`config.mk`:
```
export PLATFORM = asap7
export DESIGN_NAME = mem_access_unit
export DESIGN_NICKNAME = d
export VERILOG_FILES = /design/src/rtl/mem_access_unit.sv
export SDC_FILE = /design/constraint.sdc
export NUM_CORES = 1
export LEC_CHECK = 0
export ABC_AREA = 0
export BUFFER_PORTS_ARGS = -buffer_cell BUFx4_ASAP7_75t_R
export CORE_MARGIN = 1
export CORE_UTILIZATION = 40
export CORNER = TC
export DETAILED_ROUTE_END_ITERATION = 8
export HOLD_SLACK_MARGIN = 6.0
export PLACE_DENSITY = 0.65
export SYNTH_ARGS = -nofsm -noshare
export SYNTH_HDL_FRONTEND = slang
export SYNTH_SLANG_ARGS = --single-unit
```
`constraint.sdc`:
```
# times in ps, capacitances in fF
create_clock -name clk -period 280 [get_ports clk]
set_input_delay 14 -clock clk [delete_from_list [all_inputs] [get_ports clk]]
set_output_delay 14 -clock clk [all_outputs]
set_load 2 [all_outputs]
```
`src/rtl/mem_access_unit.sv`:
```
// rtl/mem_access_unit.sv - handshaked load/store unit: lane alignment, byte enables, bus access, WB formatting
// Optional bus watchdog enabled by defining MEM_TIMEOUT_EN.
module mem_access_unit #(
  parameter int XLEN    = 32,
  parameter int ADDR_W  = 32,
  parameter int TIMEOUT = 256
) (
  input  logic                clk,
  input  logic                rst_n,
  input  logic                req_valid,
  output logic                req_ready,
  input  logic                req_we,
  input  logic [2:0]          req_funct3,
  input  logic [ADDR_W-1:0]   req_addr,
  input  logic [XLEN-1:0]     req_wdata,
  input  logic [4:0]          req_rd,
  output logic                bus_valid,
  input  logic                bus_ready,
  output logic                bus_we,
  output logic [ADDR_W-1:0]   bus_addr,
  output logic [XLEN/8-1:0]   bus_be,
  output logic [XLEN-1:0]     bus_wdata,
  input  logic                bus_rvalid,
  input  logic [XLEN-1:0]     bus_rdata,
  input  logic                bus_err,
  output logic                rsp_valid,
  output logic                rsp_load,
  output logic [4:0]          rsp_rd,
  output logic [XLEN-1:0]     rsp_data,
  output logic [1:0]          rsp_exc_code,
  output logic                busy
);

  localparam int BEW  = XLEN / 8;
  localparam int OFFW = $clog2(BEW);

  typedef enum logic [1:0] {IDLE, BUS_REQ, WAIT, RESP} state_t;
  state_t state, state_nxt;

  logic              we_q;
  logic [2:0]        f3_q;
  logic [ADDR_W-1:0] addr_q;
  logic [XLEN-1:0]   wdata_q;
  logic [4:0]        rd_q;

  logic       legal, misal;
  logic [1:0] req_exc;
  logic       timeout_hit;

  // Illegal funct3 takes precedence over misalignment.
  always_comb begin
    legal = 1'b0;
    misal = 1'b0;
    case (req_funct3)
      3'b000, 3'b001, 3'b010: legal = 1'b1;
      3'b011:                 legal = (XLEN == 64);
      3'b100, 3'b101:         legal = !req_we;
      3'b110:                 legal = !req_we && (XLEN == 64);
      default:                legal = 1'b0;
    endcase
    case (req_funct3[1:0])
      2'd1:    misal = req_addr[0];
      2'd2:    misal = |req_addr[1:0];
      2'd3:    misal = |req_addr[2:0];
      default: misal = 1'b0;
    endcase
    req_exc = !legal ? 2'd3 : (misal ? 2'd1 : 2'd0);
  end

  logic [OFFW-1:0] off;
  logic [BEW-1:0]  size_mask;
  assign off = addr_q[OFFW-1:0];

  always_comb begin
    size_mask = '0;
    case (f3_q[1:0])
      2'd0:    size_mask = BEW'(1);
      2'd1:    size_mask = BEW'(3);
      2'd2:    size_mask = BEW'(15);
      default: size_mask = '1;
    endcase
  end

  // Signed views let a size cast perform the sign extension for any XLEN.
  logic [XLEN-1:0]    shifted, load_fmt;
  logic signed [7:0]  b_s;
  logic signed [15:0] h_s;
  logic signed [31:0] w_s;

  always_comb begin
    shifted  = bus_rdata >> {off, 3'b000};
    b_s      = shifted[7:0];
    h_s      = shifted[15:0];
    w_s      = shifted[31:0];
    load_fmt = shifted;
    case (f3_q)
      3'b000:  load_fmt = XLEN'(b_s);
      3'b001:  load_fmt = XLEN'(h_s);
      3'b010:  load_fmt = XLEN'(w_s);
      3'b100:  load_fmt = XLEN'(shifted[7:0]);
      3'b101:  load_fmt = XLEN'(shifted[15:0]);
      3'b110:  load_fmt = XLEN'(shifted[31:0]);
      default: load_fmt = shifted;
    endcase
  end

`ifdef MEM_TIMEOUT_EN
  logic [15:0] to_cnt;

  always_ff @(posedge clk or negedge rst_n) begin
    if (!rst_n)                                to_cnt <= '0;
    else if (state == BUS_REQ || state == WAIT) to_cnt <= to_cnt + 16'd1;
    else                                       to_cnt <= '0;
  end

  assign timeout_hit = (state == BUS_REQ || state == WAIT) && (to_cnt == 16'(TIMEOUT - 1));
`else
  logic unused_timeout;
  assign unused_timeout = ^(16'(TIMEOUT));
  assign timeout_hit    = 1'b0;
`endif

  always_ff @(posedge clk or negedge rst_n) begin
    if (!rst_n) state <= IDLE;
    else        state <= state_nxt;
  end

  always_comb begin
    state_nxt = state;
    case (state)
      IDLE:    if (req_valid) state_nxt = (req_exc == 2'd0) ? BUS_REQ : RESP;
      BUS_REQ: begin
        if (bus_ready)        state_nxt = WAIT;
        else if (timeout_hit) state_nxt = RESP;
      end
      WAIT:    if (bus_rvalid || timeout_hit) state_nxt = RESP;
      RESP:    state_nxt = IDLE;
      default: state_nxt = IDLE;
    endcase
  end

  assign req_ready = (state == IDLE);
  assign busy      = (state != IDLE);
  assign rsp_valid = (state == RESP);
  assign bus_valid = (state == BUS_REQ);
  assign bus_we    = bus_valid && we_q;
  assign bus_addr  = bus_valid ? {addr_q[ADDR_W-1:OFFW], {OFFW{1'b0}}} : '0;
  assign bus_be    = !bus_valid ? '0 : (we_q ? (size_mask << off) : '1);
  assign bus_wdata = bus_we ? (wdata_q << {off, 3'b000}) : '0;

  // rsp_* are loaded only on entry to RESP so they hold until the next completion.
  always_ff @(posedge clk or negedge rst_n) begin
    if (!rst_n) begin
      we_q         <= 1'b0;
      f3_q         <= '0;
      addr_q       <= '0;
      wdata_q      <= '0;
      rd_q         <= '0;
      rsp_load     <= 1'b0;
      rsp_rd       <= '0;
      rsp_data     <= '0;
      rsp_exc_code <= '0;
    end else begin
      case (state)
        IDLE: if (req_valid) begin
          we_q    <= req_we;
          f3_q    <= req_funct3;
          addr_q  <= req_addr;
          wdata_q <= req_wdata;
          rd_q    <= req_rd;
          if (req_exc != 2'd0) begin
            rsp_load     <= !req_we;
            rsp_rd       <= req_rd;
            rsp_data     <= '0;
            rsp_exc_code <= req_exc;
          end
        end
        BUS_REQ: if (!bus_ready && timeout_hit) begin
          rsp_load     <= !we_q;
          rsp_rd       <= rd_q;
          rsp_data     <= '0;
          rsp_exc_code <= 2'd2;
        end
        WAIT: if (bus_rvalid || timeout_hit) begin
          rsp_load     <= !we_q;
          rsp_rd       <= rd_q;
          rsp_data     <= (!bus_rvalid || bus_err || we_q) ? '0 : load_fmt;
          rsp_exc_code <= (!bus_rvalid || bus_err) ? 2'd2 : 2'd0;
        end
        default: ;
      endcase
    end
  end

endmodule
```
==> impl_metrics.json, run 1 <==
{
  "htree_num_levels": 4,
  "routabilityCongestion": 0.5742,
  "vias_per_cell": 6.304,
  "crit_required_ps": 266,
  "yosysSeqAreaShare_pct": 45.77,
  "clkTransAtPathRegs_ps": 15,
  "power_leakage_nw": 152.5,
  "ios": 224,
  "post-route-min-period_ps": 315.3,
  "ys_types": 35,
  "die_w_um": 17.43,
  "ys_warn_count": 1,
  "switchingPower_mw": 1.517,
  "totalWireLength_um": 3170,
  "crit_type": "reg -> out",
  "dpl.hpwl_um": 1867,
  "cts_tree": "done",
  "vias": 9589,
  "detail_route.iter0.violations": 184,
  "startpoint": "addr_q[1]$_DFFE_PN0P_",
  "power_frac_clock_pct": 13.7,
  "fill_cells": 1124,
  "grt_max_degree": 89,
  "cts_buffer_depth": 2,
  "slew_headroom_pct": 54.39,
  "port_buffers": 221,
  "worstSetupEndpoint": "bus_wdata[21]",
  "core-area_sq_um": 232.7,
  "cell_internal_pwr_mw": 2.452,
  "reg2reg_depth": 8,
  "netlist_area_sq_um": 95.24,
  "report.final.slew_viol_count": 0,
  "std_cell_rows": 56,
  "fmax_mhz": 3171,
  "antennaDiodeCount": 0,
  "postSynthCellCount": 691,
  "root_buffer": "BUFx4",
  "clock_sinks": 115,
  "grt_usage_pct": 11.52,
  "pre_cts_ws_ps": -5.699,
  "rrSetupSlack_ps": -25,
  "p_sw_share_pct": 38.22,
  "dpl.cell_count": 1113,
  "clk_latency_ps": 84,
  "critPathLaunchType": "flip-flop",
  "grt_pass1_vias": 8722,
  "first_pass_iters": 4,
  "crit_fanout": 6,
  "stdcell_count": 1521,
  "hp-class": "in -> reg",
  "cts_made_buffers": 17,
  "syn_avg_cell_area_sq_um": 0.1378,
  "power.density_nw_per_um2": 23610,
  "setup_viol": 94,
  "finalPower_mw": 3.969,
  "fin_crit_sh_pct": 112.6,
  "drc_errors": 0,
  "end_kind": "output port",
  "drive_gt1_share_pct": 56.56,
  "holdWs_ps": 8.192,
  "max_cap_viol_count": 0,
  "ir_drop_mv": 8.439,
  "r2r-start": "addr_q[0]$_DFFE_PN0P_",
  "grt-ovfl-total": 0,
  "final_antenna_net_count": 0,
  "outcome": "finished with violations",
  "hold_violations": 0,
  "finClkSkew_ps": 5.831,
  "p_seq_share_pct": 25.6,
  "start_util_pct": 40.93,
  "combinationalPowerShare_pct": 60.7,
  "grt_pass1_wl_um": 4424,
  "area_growth_pct": 76.48,
  "routedWlPerCell_um": 2.084,
  "rsz0062_at_grt": "true",
  "violations": "setup timing",
  "die_h_um": 17.43,
  "cp_data_arrival_time_ps": 301,
  "worst_pin_slew_ps": 146.0,
  "synth-seq-cells": 115,
  "r2r-end": "rsp_data[15]$_DFFE_PN0P_",
  "nets": 1507,
  "fin_ws_ps": -35.34,
  "dieArea_sq_um": 303.8
}
-- cell type report --
type                       instances  area, sq um  share of cell area, %
inverter                          70        3.368                  2.004
timing repair buffer             627        60.83                  36.19
tap                              112        3.266                  1.943
clock inverter                    13        1.618                 0.9629
tie                              117        5.118                  3.045
clock buffer                      19        3.747                  2.229
multi-input combinational        448        46.54                  27.69
sequential                       115        43.59                  25.94
-- cells in the mapped netlist --
library cell	n	area (sq um)
AO22x2	1	0.1458
TIELOx1	1	0.04374
DFFASRHQNx1	115	43.59
INVx1	66	2.887
BUFx4f	3	0.3499
INVx3	1	0.07290
AO221x1	24	3.499
OAI21x1	4	0.4666
AOI21x1	21	2.449
AND5x1	1	0.1166
NOR2x1	137	11.98
BUFx12f	1	0.2624
AO32x1	1	0.1166
INVx2	3	0.1750
AO221x2	2	0.3208
NAND2x2	1	0.1458
OR4x1	1	0.1021
TIEHIx1	1	0.04374
BUFx2	43	3.135
AO22x1	1	0.1312
OA21x2	26	2.654
AND3x1	6	0.5249
OR5x1	2	0.2333
OR2x2	2	0.1750
NAND2x1	34	2.974
AOI22x1	2	0.2916
AND4x1	1	0.1021
OA211x2	34	3.966
OAI22x1	7	1.021
BUFx3	7	0.6124
AO21x1	109	9.535
AND2x2	27	2.362
OR3x1	2	0.1750
AO32x2	1	0.1312
BUFx6f	3	0.4374
-- power by group through the flow --
stage / clock, mW / combinational (mW) / sequential, mW
6_report: 0.542 / 2.41 / 1.02
5_1_grt: 0.563 / 2.50 / 1.03
4_1_cts: 0.543 / 2.12 / 0.996
3_5_place_dp: 0 / 1.69 / 1.01
3_3_place_gp: 0 / 1.68 / 1.01
2_1_floorplan: 0 / 1.28 / 0.966
-- worst min-delay path by stage --
stage                        startpoint                      end  slack, ps  depth (start not counted)
after global placement            rst_n      rd_q[3]$_DFFE_PN0P_         33                          1
after global routing       req_addr[26]   addr_q[26]$_DFFE_PN0P_          6                          5
after CTS                  req_addr[18]   addr_q[18]$_DFFE_PN0P_        -11                          4
final                     req_wdata[21]  wdata_q[21]$_DFFE_PN0P_          8                          5
after detailed placement      bus_ready     state[0]$_DFFE_PN0P_         34                          2
after floorplan                   rst_n    addr_q[0]$_DFFE_PN0P_         -7                          0
-- registers in the layout (all words and copies together), names as in the netlist --
register      cells
addr_q           32
f3_q              3
rd_q              5
rsp_data         32
rsp_exc_code      2
rsp_load          1
rsp_rd            5
state             2
wdata_q          32
we_q              1
-- through the flow --
| step | area, sq um | setup TNS (ps) | util, % |
|---|---|---|---|
| floorplan | 100.3 | 0 | - |
| global placement | 124.9 | -10.95 | 53.67 |
| finish | 168.1 | -1774 | 72.23 |
| CTS | 154.4 | -1244 | 66.37 |
| detailed placement | 124.9 | -37.24 | 53.67 |
| global route | 168.1 | -2671 | 72.23 |
-- layout by cell type, fill, tap and decap left out, drive strengths merged --
cell       count
AND2          27
AND3           6
AND4           1
AND5           1
AO21         109
AO22           2
AO221         26
AO32           2
AOI21         21
AOI22          2
BUF          646
CKINVDC        2
DFFASRHQN    115
INV           81
NAND2         35
NOR2         137
OA21          26
OA211         35
OAI21          4
OAI22          7
OR2            2
OR3            2
OR4            1
OR5            2
TIEHI        115
TIELO          2
-- logic make-up after synthesis --
logic type,count (synthesis),synth area share (%)
buffers and inverters,127,8.328
AND/OR/NAND/NOR,214,19.84
AO/OA/AOI/OAI,233,25.96
other,2,0.09186
flip-flops,115,45.77
-- routing by layer --
layer	up-vias	GRT usage [%]	wire (um)	share of wire (%)
M1	3606	-	-	-
M2	5133	24.76	1049	33
M3	718	24.19	1675	53
M4	132	4.020	353	11
M5	0	3.196	92	2.9
M6	0	0	0	0
M7	-	0	0	0
-- critical path, stage by stage (launching register included) --
cell and delay [ps]:
DFFASRHQNx1 64, BUFx6f 29, INVx6 13, BUFx12f 20, NAND2x1 8, OA211x2 37
OA21x2 25, BUFx6f 17
-- timing repair --
item,CTS,global route
pin swaps,30,35
hold endpoints to repair,195,67
gates cloned,8,7
gates resized for setup,132,120
endpoints found under the setup margin,69,141
hold buffers,236,79
setup buffers,22,27
Note: power is estimated with default switching activity, not from simulation.
==> run 2: changes to the inputs <==
--- a/config.mk
+++ b/config.mk
@@ -8,11 +8,12 @@
 export ABC_AREA = 0
 export BUFFER_PORTS_ARGS = -buffer_cell BUFx4_ASAP7_75t_R
 export CORE_MARGIN = 1
-export CORE_UTILIZATION = 40
+export CORE_UTILIZATION = 53
 export CORNER = TC
+export CTS_BUF_LIST = BUFx16f_ASAP7_75t_R
 export DETAILED_ROUTE_END_ITERATION = 8
 export HOLD_SLACK_MARGIN = 6.0
-export PLACE_DENSITY = 0.65
+export PLACE_DENSITY = 0.82
 export SYNTH_ARGS = -nofsm -noshare
 export SYNTH_HDL_FRONTEND = slang
 export SYNTH_SLANG_ARGS = --single-unit
==> run 2 against run 1 <==
Total power fell by 4.5%. Clock skew is 1.5 ps higher. Wire length is 4.9% lower. Sequential power about the same. Sequential share of layout area increased by 2.8 points. Via count down 4.0%. Non-clock buffer count shrank 168. First-iteration DRC count increased by 15%. Critical path depth stayed put. Fmax grew 6.5%. Global-route usage increased by 3.4 points. Cell count is 12% lower. The flow still finishes with violations (setup timing).
==> impl_metrics.json, run 2 (same netlist as run 1, synthesis figures left out) <==
{
  "setup_tns_ps": -402.6,
  "drive_gt1_share_pct": 48.75,
  "rsz0062_at_grt": "true",
  "reg2reg_depth": 8,
  "r2r-start": "addr_q[1]$_DFFE_PN0P_",
  "fill_cells": 642,
  "crit_fanout": 5,
  "critPathLaunchType": "flip-flop",
  "ir_drop_mv": 8.505,
  "clock_sinks": 115,
  "p_seq_share_pct": 26.6,
  "holdWs_ps": 8.554,
  "port_buffers": 221,
  "root_buffer": "BUFx16f",
  "power_leakage_nw": 132.8,
  "dpl.hpwl_um": 1767,
  "wl_m4_um": 423,
  "violations": "setup timing",
  "grt_max_degree": 50,
  "power.density_nw_per_um2": 24940,
  "worstHoldEndpoint": "rsp_data[30]$_DFFE_PN0P_",
  "htree_num_levels": 4,
  "report.final.slew_viol_count": 0,
  "min_from": "bus_rdata[30]",
  "fin_ws_ps": -16.23,
  "clk_latency_ps": 60,
  "crit_type": "reg -> out",
  "dr_wl_m3_um": 1579,
  "start_util_pct": 53.97,
  "area_growth_pct": 59.54,
  "hold_violations": 0,
  "max_cap_viol_count": 0,
  "routedWlPerCell_um": 2.252,
  "cell_internal_pwr_mw": 2.338,
  "finalPower_mw": 3.789,
  "fmax_mhz": 3376,
  "combinationalPowerShare_pct": 54.6,
  "largestRegisters": "addr_q: 32 flops, rsp_data: 32 flops, wdata_q: 32 flops",
  "dpl.cell_count": 1101,
  "power_frac_clock_pct": 18.9,
  "final_antenna_net_count": 0,
  "grt_pass1_wl_um": 4504,
  "cts_tree": "done",
  "clkTransAtPathRegs_ps": 11,
  "die_w_um": 15.40,
  "routabilityCongestion": 0.5738,
  "end_kind": "output port",
  "fin_crit_sh_pct": 105.8,
  "switchingPower_mw": 1.451,
  "core-area_sq_um": 176.5,
  "p_sw_share_pct": 38.29,
  "hp-class": "in -> reg",
  "worstHoldPathCells": 3,
  "grt_usage_pct": 14.90,
  "ios": 224,
  "vias": 9202,
  "cts_buffer_depth": 2,
  "finClkSkew_ps": 7.373,
  "die_h_um": 15.40,
  "most-common-layout-cells": "192 x BUFx4, 166 x BUFx2, 128 x NOR2x1",
  "cp_data_arrival_time_ps": 282,
  "dieArea_sq_um": 237.3,
  "grt-ovfl-total": 0,
  "crit_required_ps": 266,
  "grt_pass1_vias": 8526,
  "nets": 1339,
  "totalWireLength_um": 3016,
  "outcome": "finished with violations",
  "post-route-min-period_ps": 296.2,
  "detail_route.iter0.violations": 212,
  "first_pass_iters": 4,
  "final_common_cell": "BUFx4",
  "antennaDiodeCount": 0,
  "r2r-end": "rsp_data[13]$_DFFE_PN0P_",
  "dpl_cell_area_sq_um": 124.5,
  "wl_m2_um": 882,
  "drc_errors": 0,
  "slew_headroom_pct": 27.66,
  "fin_area_sq_um": 151.9,
  "std_cell_rows": 49,
  "rrSetupSlack_ps": -7,
  "cts_made_buffers": 17,
  "vias_per_cell": 6.872,
  "setup_viol": 49,
  "stdcell_count": 1339,
  "worst_pin_slew_ps": 231.5
}
[run 2: cell types whose count changed in the layout (fill, tap and decap cells not counted), moves of 12 or more]
| cell | before | now |
|---|---|---|
| BUFx4 | 156 | 192 |
| NOR2x1 | 111 | 128 |
| NOR2x2 | 26 | 9 |
| BUFx6f | 70 | 41 |
| BUFx16f | 2 | 17 |
| BUFx10 | 17 | 3 |
| BUFx2 | 313 | 166 |
| BUFx4f | 23 | 11 |
[run 2: worst max-delay path by stage]
stage	slack, ps	start	to	cells past startpoint
floorplan	14	state[1]$_DFFE_PN0P_	rsp_data[24]$_DFFE_PN0P_	7
global placement	14	addr_q[0]$_DFFE_PN0P_	bus_wdata[20]	6
detailed placement	9	addr_q[1]$_DFFE_PN0P_	rsp_data[11]$_DFFE_PN0P_	7
CTS	-10	state[0]$_DFFE_PN0P_	bus_wdata[6]	6
global route	-25	addr_q[0]$_DFFE_PN0P_	bus_wdata[26]	7
finish	-16	addr_q[0]$_DFFE_PN0P_	bus_wdata[26]	7
[run 2: layout make-up]
| type | count | area, sq um | area share [%] |
|---|---|---|---|
| timing repair buffer | 459 | 45.17 | 29.73 |
| clock inverter | 15 | 1.356 | 0.8924 |
| multi-input combinational | 448 | 45.07 | 29.66 |
| inverter | 70 | 3.324 | 2.188 |
| sequential | 115 | 43.59 | 28.69 |
| tap | 98 | 2.858 | 1.881 |
| tie | 117 | 5.118 | 3.368 |
| clock buffer | 17 | 5.453 | 3.589 |
[run 2: worst max-delay path: stages, from the launching register on]
cell and delay [ps]:
DFFASRHQNx1 64, BUFx6f 31, BUFx12f 22, AND2x4 19, AO21x1 28, NOR2x1 16, OA21x2 26, BUFx6f 18
[run 2: power by group through the flow]
stage	sequential, mW	combinational [mW]	clock [mW]
floorplan	0.966	1.28	0
global placement	0.997	1.67	0
detailed placement	0.998	1.68	0
global route	1.02	2.14	0.729
finish	1.01	2.07	0.715
CTS	0.994	1.96	0.711
[run 2: routing by layer]
metal	up-vias	share of wire, %	global-route usage (%)
M1	3270	-	-
M2	4814	29	30.54
M3	943	52	31.90
M4	175	14	5.380
M5	0	4.3	4.880
M6	0	0	0
M7	-	0	0
[run 2: through the flow]
stage / util, % / worst slack (ps)
floorplan: - / 14.30
global placement: 70.58 / 13.88
CTS: 84.84 / -10.23
detailed placement: 70.58 / 8.996
global route: 86.10 / -24.60
finish: 86.10 / -16.23
[run 2: repair_timing]
| action | in CTS | in global routing |
|---|---|---|
| resized for setup | 110 | 23 |
| pin swaps | 29 | 34 |
| endpoints found under the hold margin | 142 | 0 |
| setup buffers | 22 | 10 |
| hold buffers | 166 | 0 |
| endpoints found under the setup margin | 67 | 124 |
| gates cloned | 7 | 2 |
==> run 3: changes to the inputs <==
--- a/config.mk
+++ b/config.mk
@@ -8,12 +8,12 @@
 export ABC_AREA = 0
 export BUFFER_PORTS_ARGS = -buffer_cell BUFx4_ASAP7_75t_R
 export CORE_MARGIN = 1
-export CORE_UTILIZATION = 53
+export CORE_UTILIZATION = 57
 export CORNER = TC
 export CTS_BUF_LIST = BUFx16f_ASAP7_75t_R
 export DETAILED_ROUTE_END_ITERATION = 8
 export HOLD_SLACK_MARGIN = 6.0
-export PLACE_DENSITY = 0.82
+export PLACE_DENSITY = 0.87
 export SYNTH_ARGS = -nofsm -noshare
 export SYNTH_HDL_FRONTEND = slang
 export SYNTH_SLANG_ARGS = --single-unit
==> constraint.sdc (replaced) <==
# times in ps, capacitances in fF
create_clock -name clk -period 370 [get_ports clk]
set_input_delay 18.5 -clock clk [delete_from_list [all_inputs] [get_ports clk]]
set_output_delay 18.5 -clock clk [all_outputs]
set_load 2 [all_outputs]
==> run 3 against run 2 <==
Clock-buffer cell count unchanged. Sequential share of layout area increased by 2.6 points. Via count decreased by 8.4%. Die area decreased by 6.1%. Critical path depth decreased by 1. Wire length decreased by 12%. Sequential cell count unchanged. Total power decreased by 32%. Cell count decreased by 6.7%. Final area decreased by 8.3%. Largest cell class is now multi-input combinational cells. Clock power decreased by 27%. The flow now finishes without violations. Critical endpoint is now bus_wdata[25].
==> impl_metrics.json, run 3 (same netlist as run 1, synthesis figures left out) <==
{
  "worst_pin_slew_ps": 224.1,
  "clk_latency_ps": 59,
  "vias": 8427,
  "crit_fanout": 46,
  "report.final.slew_viol_count": 0,
  "final_antenna_net_count": 0,
  "finClkSkew_ps": 6.290,
  "totalWireLength_um": 2643,
  "root_buffer": "BUFx16f",
  "fin_crit_sh_pct": 96.96,
  "cts_buffer_depth": 2,
  "vias_per_cell": 6.747,
  "critPathLaunchType": "flip-flop",
  "die_w_um": 14.93,
  "final_common_cell": "BUFx4",
  "routabilityCongestion": 0.6062,
  "finalPower_mw": 2.565,
  "cts_tree": "done",
  "drive_gt1_share_pct": 43.55,
  "start_util_pct": 58.39,
  "fmax_mhz": 2787,
  "port_buffers": 221,
  "end_kind": "output port",
  "cp_top_family": "buffers and inverters",
  "core-area_sq_um": 163.1,
  "grt_usage_pct": 14.60,
  "ir_drop_mv": 6.968,
  "holdWs_ps": 6.438,
  "fin_ws_ps": 11.24,
  "rsz0062_at_grt": "false",
  "detail_route.iter0.violations": 291,
  "slowest_delay_ps": 68,
  "grt-ovfl-total": 0,
  "antennaDiodeCount": 0,
  "area_growth_pct": 46.22,
  "outcome": "completed",
  "max_cap_viol_count": 0,
  "clock_sinks": 115,
  "dpl.hpwl_um": 1755,
  "hold_violations": 0,
  "dpl.cell_count": 1079,
  "grt_pass1_vias": 7993,
  "crit_required_ps": 352,
  "most-common-layout-cells": "221 x BUFx4, 137 x NOR2x1, 136 x BUFx2",
  "pre_cts_ws_ps": 60.04,
  "cp_data_arrival_time_ps": 340,
  "htree_num_levels": 4,
  "die_h_um": 14.93,
  "fill_cells": 652,
  "grt_max_degree": 92,
  "std_cell_rows": 47,
  "ios": 224,
  "grt_pass1_wl_um": 4158,
  "slew_headroom_pct": 29.96,
  "nets": 1253,
  "first_pass_iters": 4,
  "power.density_nw_per_um2": 18420,
  "drc_errors": 0,
  "routedWlPerCell_um": 2.116,
  "worstPathCellList": "BUFx3, AND2x2, AO21x1, NOR2x1, OA21x2, BUFx4",
  "largestRegisters": "addr_q: 32 flops, rsp_data: 32 flops, wdata_q: 32 flops",
  "cts_made_buffers": 17,
  "post-route-min-period_ps": 358.8,
  "clkTransAtPathRegs_ps": 11,
  "setup_viol": 0,
  "hp-class": "in -> async",
  "crit_type": "reg -> out",
  "stdcell_count": 1249,
  "power_leakage_nw": 112.8,
  "crit_slowest_cell": "DFFASRHQNx1",
  "setup_tns_ps": 0,
  "path_buf_inv": 2,
  "dieArea_sq_um": 222.8
}
-- run 3: routing by layer --
metal / GRT usage [%] / wire length, um / vias up / part of all wire, %
M1: - / - / 3095 / -
M2: 28.86 / 749 / 4397 / 28
M3: 31.07 / 1377 / 782 / 52
M4: 6.143 / 376 / 153 / 14
M5: 5.223 / 139 / 0 / 5.3
M6: 0 / 0 / 0 / 0
M7: 0 / 0 / - / 0
-- run 3: path summary, 6_finish.rpt --
| check | start | endpoint | slack [ps] | cells after the start |
|---|---|---|---|---|
| max reg2reg | addr_q[1]$_DFFE_PN0P_ | rsp_data[9]$_DFFE_PN0P_ | 50 | 7 |
| min reg2reg | rsp_data[2]$_DFFE_PN0P_ | rsp_data[2]$_DFFE_PN0P_ | 57 | 1 |
| min | rst_n | rsp_rd[4]$_DFFE_PN0P_ | 6 | 2 |
| max in group asynchronous | rst_n | rsp_data[21]$_DFFE_PN0P_ | 259 | 3 |
| min in group clk | req_wdata[10] | wdata_q[10]$_DFFE_PN0P_ | 7 | 3 |
| max | addr_q[0]$_DFFE_PN0P_ | bus_wdata[25] | 11 | 6 |
-- run 3: power breakdown --
part           switching (mW)  total [mW]  internal (mW)
Sequential              0.161       0.767          0.606
Clock                   0.191       0.520          0.329
Combinational           0.643        1.28          0.636
Total                   0.995        2.56           1.57
-- run 3: what timing repair did --
item                                    4_1_cts  5_1_grt
hold buffers                                136        0
endpoints found under the setup margin        0       16
setup buffers                                 0        2
resized for setup                             0        1
endpoints found under the hold margin       136        0
-- run 3: metrics by stage --
step / area [sq um] / utilization (%)
2_1_floorplan: 100.3 / -
3_3_place_gp: 122.5 / 75.10
3_5_place_dp: 122.5 / 75.10
4_1_cts: 139.0 / 85.24
5_1_grt: 139.3 / 85.38
6_report: 139.3 / 85.38
-- run 3: worst reg2reg max path: cells and delay by family, from the launching register on --
kind                   cells  stage delay (ps)
buffers and inverters      2               48
flip-flops                 1               59
AO/OA/AOI/OAI              3               87
AND/OR/NAND/NOR            2              104
-- run 3: cell type report --
type,instances,area [sq um],share of cell area (%)
Sequential cell,115,43.59,31.31
Clock inverter,15,1.166,0.8376
Tie cell,117,5.118,3.675
Timing Repair Buffer,374,34.37,24.68
Multi-Input combinational cell,447,43.68,31.37
Inverter,70,3.135,2.251
Tap cell,94,2.741,1.968
Clock buffer,17,5.453,3.916
